### config.mk
export PLATFORM = asap7
export DESIGN_NAME = pipe_control_unit
export DESIGN_NICKNAME = d
export VERILOG_FILES = /design/src/rtl/pipe_control_unit.sv
export SDC_FILE = /design/constraint.sdc
export NUM_CORES = 1
export LEC_CHECK = 0
export BUFFER_PORTS_ARGS = -buffer_cell BUFx2_ASAP7_75t_R
export CAP_MARGIN = 20
export CELL_PAD_IN_SITES_DETAIL_PLACEMENT = 0
export CELL_PAD_IN_SITES_GLOBAL_PLACEMENT = 1
export CORE_MARGIN = 1.5
export CORE_UTILIZATION = 30
export CORNER = BC
export DETAILED_ROUTE_END_ITERATION = 10
export HOLD_SLACK_MARGIN = 8.0
export PLACE_DENSITY = 0.6
export SLEW_MARGIN = 25
export SYNTH_ARGS = -nofsm -noshare
export SYNTH_HDL_FRONTEND = slang
export SYNTH_SLANG_ARGS = --single-unit
### constraint.sdc
# times in ps, capacitances in fF
create_clock -name clk -period 220 [get_ports clk]
set_clock_uncertainty 5 [all_clocks]
set_input_delay 22 -clock clk [delete_from_list [all_inputs] [get_ports clk]]
set_output_delay 22 -clock clk [all_outputs]
set_load 10 [all_outputs]
### src/rtl/pipe_control_unit.sv
// ---------------------------------------------------------------------------
// pipe_control_unit
//
// Purpose:
//   Control unit for the 5-stage MIPS pipeline. It decodes opcode/funct in
//   ID and carries the control bundle through ID/EX, EX/MEM and MEM/WB
//   control registers, so each stage sees its own aligned control.
//   It inserts bubbles for stall, flush and illegal instructions, pulses
//   illegal_op in EX and keeps a saturating count of illegal instructions.
//
// Optional feature (macro MULDIV_EN):
//   Makes mult/mfhi/mflo legal. It adds a multiplier busy down-counter of
//   MD_LAT cycles and an ex_HiLoSel output. While the multiplier is busy,
//   an mfhi/mflo in ID is turned into a bubble. Without the macro, md_busy
//   is tied to 0 and those functs decode as illegal.
//
// Ports:
//   clk, reset            rising-edge clock, synchronous active-high reset
//   id_opcode, id_funct   instruction fields in ID
//   id_valid              ID holds a real instruction
//   stall, flush_ex       hazard stall / redirect; both load a bubble into EX
//   ex_*                  EX-stage control (ALU, operands, branch/jump)
//   mem_*                 MEM-stage control (store enable, forwarding info)
//   wb_*                  WB-stage control (write enable, result select, link)
//   illegal_op            one-cycle pulse aligned with the illegal bubble in EX
//   illegal_count         saturating illegal-instruction counter
//   ex_HiLoSel            (MULDIV_EN only) 1 = read hi, 0 = read lo
//   md_busy               multiplier busy
// ---------------------------------------------------------------------------
module pipe_control_unit #(
  parameter int ALUSEL_W = 4,
  parameter int CNT_W    = 8,
  parameter int MD_LAT   = 4
) (
  input  logic                clk,
  input  logic                reset,
  input  logic [5:0]          id_opcode,
  input  logic [5:0]          id_funct,
  input  logic                id_valid,
  input  logic                stall,
  input  logic                flush_ex,
  output logic [ALUSEL_W-1:0] ex_ALUSel,
  output logic                ex_ALUInSel,
  output logic                ex_ZeroExt,
  output logic [1:0]          ex_RFDSel,
  output logic                ex_Branch,
  output logic                ex_BranchNE,
  output logic                ex_Jump,
  output logic                ex_JumpReg,
  output logic                mem_DMWE,
  output logic                mem_MtoRFSel,
  output logic                mem_RFWE,
  output logic                wb_RFWE,
  output logic                wb_MtoRFSel,
  output logic                wb_Link,
  output logic                illegal_op,
  output logic [CNT_W-1:0]    illegal_count,
`ifdef MULDIV_EN
  output logic                ex_HiLoSel,
`endif
  output logic                md_busy
);

  localparam logic [3:0] ALU_ADD  = 4'b0000;
  localparam logic [3:0] ALU_SUB  = 4'b0001;
  localparam logic [3:0] ALU_SLL  = 4'b0010;
  localparam logic [3:0] ALU_SLLV = 4'b0100;
  localparam logic [3:0] ALU_AND  = 4'b0101;
  localparam logic [3:0] ALU_SRAV = 4'b0111;
  localparam logic [3:0] ALU_OR   = 4'b1001;
  localparam logic [3:0] ALU_SLT  = 4'b1010;

  // Decoded (not yet registered) control bundle for the ID instruction.
  logic [3:0] dec_alu;
  logic       dec_aluin, dec_zext;
  logic [1:0] dec_rfd;
  logic       dec_br, dec_bne, dec_jmp, dec_jr;
  logic       dec_dmwe, dec_mtorf, dec_rfwe, dec_link;
  logic       dec_legal;
`ifdef MULDIV_EN
  logic       dec_hilo, dec_mult, dec_mfx;
`endif

  // Control carried through EX and MEM for the later stages.
  logic ex_dmwe, ex_mtorf, ex_rfwe, ex_link;
  logic mem_link;

  // ID/EX load decision.
  logic take_bubble, is_illegal, issue;

  // Combinational decode. Everything defaults to 0 so unused fields and
  // illegal encodings never carry stray enables; dec_legal drops for any
  // opcode/funct outside the table.
  always_comb begin
    dec_alu   = ALU_ADD;
    dec_aluin = 1'b0;
    dec_zext  = 1'b0;
    dec_rfd   = 2'b00;
    dec_br    = 1'b0;
    dec_bne   = 1'b0;
    dec_jmp   = 1'b0;
    dec_jr    = 1'b0;
    dec_dmwe  = 1'b0;
    dec_mtorf = 1'b0;
    dec_rfwe  = 1'b0;
    dec_link  = 1'b0;
    dec_legal = 1'b1;
`ifdef MULDIV_EN
    dec_hilo  = 1'b0;
    dec_mult  = 1'b0;
    dec_mfx   = 1'b0;
`endif
    case (id_opcode)
      6'b000000: begin
        dec_rfwe = 1'b1;
        dec_rfd  = 2'b01;
        case (id_funct)
          6'b100000: dec_alu = ALU_ADD;
          6'b100010: dec_alu = ALU_SUB;
          6'b100100: dec_alu = ALU_AND;
          6'b100101: dec_alu = ALU_OR;
          6'b000000: dec_alu = ALU_SLL;
          6'b000100: dec_alu = ALU_SLLV;
          6'b000111: dec_alu = ALU_SRAV;
          6'b101010: dec_alu = ALU_SLT;
          6'b001000: begin
            dec_rfwe = 1'b0;
            dec_rfd  = 2'b00;
            dec_jr   = 1'b1;
          end
`ifdef MULDIV_EN
          6'b011000: begin
            dec_rfwe = 1'b0;
            dec_rfd  = 2'b00;
            dec_mult = 1'b1;
          end
          6'b010000: begin
            dec_mfx  = 1'b1;
            dec_hilo = 1'b1;
          end
          6'b010010: dec_mfx = 1'b1;
`endif
          default: begin
            dec_rfwe  = 1'b0;
            dec_rfd   = 2'b00;
            dec_legal = 1'b0;
          end
        endcase
      end
      6'b100011: begin
        dec_rfwe  = 1'b1;
        dec_aluin = 1'b1;
        dec_mtorf = 1'b1;
      end
      6'b101011: begin
        dec_dmwe  = 1'b1;
        dec_aluin = 1'b1;
      end
      6'b000100: begin
        dec_br  = 1'b1;
        dec_alu = ALU_SUB;
      end
      6'b000101: begin
        dec_bne = 1'b1;
        dec_alu = ALU_SUB;
      end
      6'b000010: dec_jmp = 1'b1;
      6'b000011: begin
        dec_jmp  = 1'b1;
        dec_rfwe = 1'b1;
        dec_rfd  = 2'b10;
        dec_link = 1'b1;
      end
      6'b001000: begin
        dec_rfwe  = 1'b1;
        dec_aluin = 1'b1;
      end
      6'b001100: begin
        dec_rfwe  = 1'b1;
        dec_aluin = 1'b1;
        dec_zext  = 1'b1;
        dec_alu   = ALU_AND;
      end
      6'b001101: begin
        dec_rfwe  = 1'b1;
        dec_aluin = 1'b1;
        dec_zext  = 1'b1;
        dec_alu   = ALU_OR;
      end
      6'b001010: begin
        dec_rfwe  = 1'b1;
        dec_aluin = 1'b1;
        dec_alu   = ALU_SLT;
      end
      default: dec_legal = 1'b0;
    endcase
  end

  // Decide what enters EX. Stall/flush/empty ID win over illegal, so a
  // killed illegal instruction never pulses illegal_op. An mfhi/mflo that
  // would read hi/lo before the multiplier finishes is held back as a bubble.
  always_comb begin
    take_bubble = flush_ex | stall | ~id_valid;
    is_illegal  = ~take_bubble & ~dec_legal;
`ifdef MULDIV_EN
    issue       = ~take_bubble & dec_legal & ~(dec_mfx & md_busy);
`else
    issue       = ~take_bubble & dec_legal;
`endif
  end

  // ID/EX control register: loads the decoded bundle only when issuing,
  // otherwise all zeros (bubble).
  always_ff @(posedge clk) begin
    if (reset) begin
      ex_ALUSel   <= '0;
      ex_ALUInSel <= 1'b0;
      ex_ZeroExt  <= 1'b0;
      ex_RFDSel   <= 2'b00;
      ex_Branch   <= 1'b0;
      ex_BranchNE <= 1'b0;
      ex_Jump     <= 1'b0;
      ex_JumpReg  <= 1'b0;
      ex_dmwe     <= 1'b0;
      ex_mtorf    <= 1'b0;
      ex_rfwe     <= 1'b0;
      ex_link     <= 1'b0;
      illegal_op  <= 1'b0;
`ifdef MULDIV_EN
      ex_HiLoSel  <= 1'b0;
`endif
    end else begin
      ex_ALUSel   <= issue ? ALUSEL_W'(dec_alu) : '0;
      ex_ALUInSel <= issue & dec_aluin;
      ex_ZeroExt  <= issue & dec_zext;
      ex_RFDSel   <= issue ? dec_rfd : 2'b00;
      ex_Branch   <= issue & dec_br;
      ex_BranchNE <= issue & dec_bne;
      ex_Jump     <= issue & dec_jmp;
      ex_JumpReg  <= issue & dec_jr;
      ex_dmwe     <= issue & dec_dmwe;
      ex_mtorf    <= issue & dec_mtorf;
      ex_rfwe     <= issue & dec_rfwe;
      ex_link     <= issue & dec_link;
      illegal_op  <= is_illegal;
`ifdef MULDIV_EN
      ex_HiLoSel  <= issue & dec_hilo;
`endif
    end
  end

  // EX/MEM and MEM/WB control registers always advance; nothing downstream
  // of EX can hold the pipeline.
  always_ff @(posedge clk) begin
    if (reset) begin
      mem_DMWE     <= 1'b0;
      mem_MtoRFSel <= 1'b0;
      mem_RFWE     <= 1'b0;
      mem_link     <= 1'b0;
      wb_RFWE      <= 1'b0;
      wb_MtoRFSel  <= 1'b0;
      wb_Link      <= 1'b0;
    end else begin
      mem_DMWE     <= ex_dmwe;
      mem_MtoRFSel <= ex_mtorf;
      mem_RFWE     <= ex_rfwe;
      mem_link     <= ex_link;
      wb_RFWE      <= mem_RFWE;
      wb_MtoRFSel  <= mem_MtoRFSel;
      wb_Link      <= mem_link;
    end
  end

  // Counts illegal_op pulses as they are seen in EX; sticks at all-ones.
  always_ff @(posedge clk) begin
    if (reset) begin
      illegal_count <= '0;
    end else if (illegal_op && (illegal_count != '1)) begin
      illegal_count <= illegal_count + 1'b1;
    end
  end

`ifdef MULDIV_EN
  localparam int MD_CW = (MD_LAT < 1) ? 1 : $clog2(MD_LAT + 1);

  logic [MD_CW-1:0] md_cnt;

  // Multiplier busy timer: a mult entering EX (re)loads MD_LAT, then it
  // counts down to zero; busy is simply "counter not yet zero".
  always_ff @(posedge clk) begin
    if (reset) begin
      md_cnt <= '0;
    end else if (issue && dec_mult) begin
      md_cnt <= MD_CW'(MD_LAT);
    end else if (md_cnt != '0) begin
      md_cnt <= md_cnt - 1'b1;
    end
  end

  assign md_busy = (md_cnt != '0);
`else
  assign md_busy = 1'b0;
`endif

endmodule

==> reports/summary.txt <==
LAYOUT
-------------------------------------------------------------------------------------------
Fraction of the core area covered by cells at the end of the flow                    0.3989
Share of post-route cells with drive strength above 1                                0.3992
Number of flip-flops under the largest register name                                      8
Sequential standard cell area                                                     9.331 um2
Non-Filler Cell Area, Final                                                       29.03 um2
Largest regs                                                                   illegal_count: 8 flops, ex_ALUSel: 4 flops, ex_RFDSel: 2 flops
Reg with most FFs                                                              illegal_count
Area growth, synth to finish                                                         26.42%
Fill cell count                                                                         400
Post-layout instance count excluding filler cells                                       305
Final net count                                                                         259
Diode count                                                                               0
Area taken by multi-input logic gates                                             10.73 um2

TIMING
-------------------------------------------------------------------------------------------
Final period demand of the worst path                                              183.0 ps
Count of endpoints failing hold in the final timing report                                0
Min setup slack post-route                                                         37.00 ps
Maximum clock frequency                                                            5465 MHz
Final setup violation count                                                               0
Relative max-transition margin                                                       0.8552
Period utilization                                                                   0.8318
Final number of max-transition violations                                                 0
WHS                                                                                8.428 ps
Setup TNS                                                                              0 ps
Pin slew with the least headroom to its limit                                      46.34 ps
Setup repair after global routing missed its margin                                   false

SETUP PATH
-------------------------------------------------------------------------------------------
Type of element capturing the critical path                                            flop
Cell class contributing the biggest share of worst-path delay                  simple AND/OR/NAND/NOR gates
Slowest CP cell                                                                DFFHQNx1_ASAP7_75t_R
Maximum fanout encountered on the critical timing path                                    4
CP Launch Type                                                                         flop
Ordered list of cells on the worst path                                        OR5x1, OA31x2, AND5x1, XNOR2x1, AND2x4
Count of buffer and inverter cells on the critical path                                   0
Stage delay of the slowest cell on the critical path                                  49 ps
Critical path class                                                                 reg2reg
Data arrival time at the worst-slack endpoint                                        212 ps
Required @ worst endpoint                                                            249 ps

FLOORPLANNING
-------------------------------------------------------------------------------------------
Top-level port count                                                                     45
Chip Height                                                                        11.75 um
Standard cell core area                                                           72.77 um2
Die Area                                                                          138.0 um2
Initial Utilization                                                                  0.3156
Die extent in x                                                                    11.75 um
Std cell rows                                                                            31

ROUTE
-------------------------------------------------------------------------------------------
Count of nets left with antenna violations after detail routing                           0
Remaining DRCs                                                                            0
Total M3 wirelength after detailed routing                                           190 um
Total routed wire length on the M2 layer                                             167 um
Detailed-route wire length per cell                                                1.393 um
Detailed-routing iteration count for the pre-antenna-repair pass                          2
M4 wire length                                                                        42 um
Number of design-rule violations left by the first detailed-router iteration             35
Ratio of routed vias to standard cells                                                5.361
Final wirelength                                                                     425 um
Via total after detailed routing                                                       1635

YOSYS
-------------------------------------------------------------------------------------------
Gate count of the mapped netlist                                                        192
Cell area after technology mapping                                                22.96 um2
Net count after synthesis                                                               209
Average instance area after synthesis                                            0.1196 um2
Netlist cell types                                                                       32
Number of synthesis warnings                                                              1
Seq cells post-synth                                                                     32
Portion of the post-synthesis area used by sequential elements                       0.4063

PLACE
-------------------------------------------------------------------------------------------
Instance area after placement                                                     27.18 um2
Number of cells after detailed placement                                                290
Detailed-placement wirelength estimate                                             347.4 um
Final RePlAce weighted congestion                                                    0.4999
Worst-case setup slack after placement                                             33.28 ps
Quantity of I/O buffers inserted on ports                                                43

GRT
-------------------------------------------------------------------------------------------
First-pass GRT wire length                                                           686 um
Largest net degree at the start of global routing                                        16
Total gr overflow                                                                         0
Via count of the first global-routing pass                                             1594
Overall Global Routing Usage                                                        0.03831

RUN
-------------------------------------------------------------------------------------------
Max-cap violations                                                                        0

CLOCK TREE
-------------------------------------------------------------------------------------------
Clock latency reported for the late side of the worst-skew pair                       39 ps
Sink Count                                                                               32
TritonCTS buffer count                                                                    5
Maximum buffer depth of the clock tree                                                    2
Cell chosen for the clock root                                                 BUFx2_ASAP7_75t_R
Clock slew at the register clock pins of the worst setup and hold paths               26 ps
Deepest level of the CTS H-tree                                                           2
Clock tree from TritonCTS                                                              done
Number of gates resized after cts                                                         0

POWER AND IR DROP
-------------------------------------------------------------------------------------------
VDD IR-drop max                                                                  0.006073 V
Sum of internal, switching and leakage power                                       510.2 uW
Power per unit of standard cell area                                           17570 nW/um2
Static Leak                                                                        18.08 nW

STATUS
-------------------------------------------------------------------------------------------
Status                                                                            completed

WORST HOLD PATH
-------------------------------------------------------------------------------------------
Min-Delay Path Class                                                                 in2reg

## worst paths after layout
path,startpoint,cells past startpoint,end,slack (ps)
hold / removal,id_opcode[4],4,ex_mtorf$_SDFF_PP0_,8
setup reg to reg,illegal_count[4]$_SDFFE_PP0P_,5,illegal_count[4]$_SDFFE_PP0P_,37
hold reg to reg,ex_mtorf$_SDFF_PP0_,1,mem_MtoRFSel$_SDFF_PP0_,27
setup / recovery,illegal_count[4]$_SDFFE_PP0P_,5,illegal_count[4]$_SDFFE_PP0P_,37
## cell type report
cell class	instances	area share
clock buffers	7	0.04269
clock inverters	1	0.003516
inverters	46	0.07032
multi-input cells	105	0.3697
flip-flops and latches	32	0.3214
well taps	62	0.06228
tie cells	1	0.001507
repair buffers	51	0.1286
## metal layers
layer	GRT usage	vias to the layer above	part of all wire
M3	0.07261	70	0.45
M5	0.01769	0	0.056
M6	0	0	0
M7	0	-	0
M2	0.07674	819	0.39
M1	-	721	-
M4	0.02151	25	0.099
## power breakdown
| group | total [mW] | internal [mW] | switching (mW) |
|---|---|---|---|
| Combinational | 0.0489 | 0.0198 | 0.0290 |
| Clock | 0.242 | 0.155 | 0.0873 |
| Sequential | 0.219 | 0.218 | 0.000516 |
## cells in the mapped netlist
cell type             number  area, um2
BUFx6f_ASAP7_75t_R         2     0.2916
AND5x2_ASAP7_75t_R         1     0.2916
DFFHQNx1_ASAP7_75t_R      32      9.331
INVx2_ASAP7_75t_R          2     0.1166
TIELOx1_ASAP7_75t_R        1    0.04374
AND2x4_ASAP7_75t_R         1     0.1458
AND3x1_ASAP7_75t_R        11     0.9623
OR2x4_ASAP7_75t_R          1     0.1166
OR4x1_ASAP7_75t_R          1     0.1021
AND4x1_ASAP7_75t_R        14      1.429
OAI21x1_ASAP7_75t_R        1     0.1166
OA21x2_ASAP7_75t_R        11      1.123
INVx1_ASAP7_75t_R         44      1.925
OR3x1_ASAP7_75t_R          8     0.6998
OR2x2_ASAP7_75t_R          3     0.2624
NOR2x1_ASAP7_75t_R        15      1.312
OR3x4_ASAP7_75t_R          1     0.1312
BUFx4f_ASAP7_75t_R         1     0.1166
AND4x2_ASAP7_75t_R         1     0.1166
AND2x2_ASAP7_75t_R         9     0.7873
BUFx3_ASAP7_75t_R          3     0.2624
AND5x1_ASAP7_75t_R         3     0.3499
OR5x1_ASAP7_75t_R          1     0.1166
OA31x2_ASAP7_75t_R         1     0.2187
XNOR2x2_ASAP7_75t_R        2     0.3208
AND3x4_ASAP7_75t_R         1     0.2041
AO32x1_ASAP7_75t_R         2     0.2333
AO21x1_ASAP7_75t_R         8     0.6998
BUFx2_ASAP7_75t_R          2     0.1458
OA211x2_ASAP7_75t_R        4     0.4666
XNOR2x1_ASAP7_75t_R        1     0.1750
NAND2x1_ASAP7_75t_R        4     0.3499
## cells in the final DEF (no fill, tap or decap), drive strengths merged
cell type,netlist,routed
OR3,9,9
DFFHQN,32,32
AND3,12,12
NAND2,4,4
AND4,15,15
INV,46,47
OR4,1,1
OAI21,1,1
BUF,8,58
AO21,8,8
NOR2,15,15
TIELO,1,1
XNOR2,3,3
OR5,1,1
OA211,4,4
OA21,11,11
OA31,1,1
AND2,10,10
AO32,2,2
AND5,4,4
OR2,4,4
## logic make-up after synthesis
| kind of cell | after synthesis | synth area share |
|---|---|---|
| and+or+nand+nor | 75 | 0.3213 |
| buffers and inverters | 54 | 0.1244 |
| DFF | 32 | 0.4063 |
| AOI/OAI and AO/OA | 27 | 0.1244 |
| xor gates and xnor gates | 3 | 0.02159 |
| other | 1 | 0.001905 |
## worst min-delay path, stage by stage
cell	delay [ps]
BUFx2_ASAP7_75t_R	11
INVx1_ASAP7_75t_R	7
AND4x1_ASAP7_75t_R	13
AND3x1_ASAP7_75t_R	12
## repair_timing
action,in CTS,in global routing
hold endpoints to repair,18,2
setup buffers,0,0
endpoints found under the setup margin,0,0
hold buffers,5,2
Power figures use the tool's default switching activity.
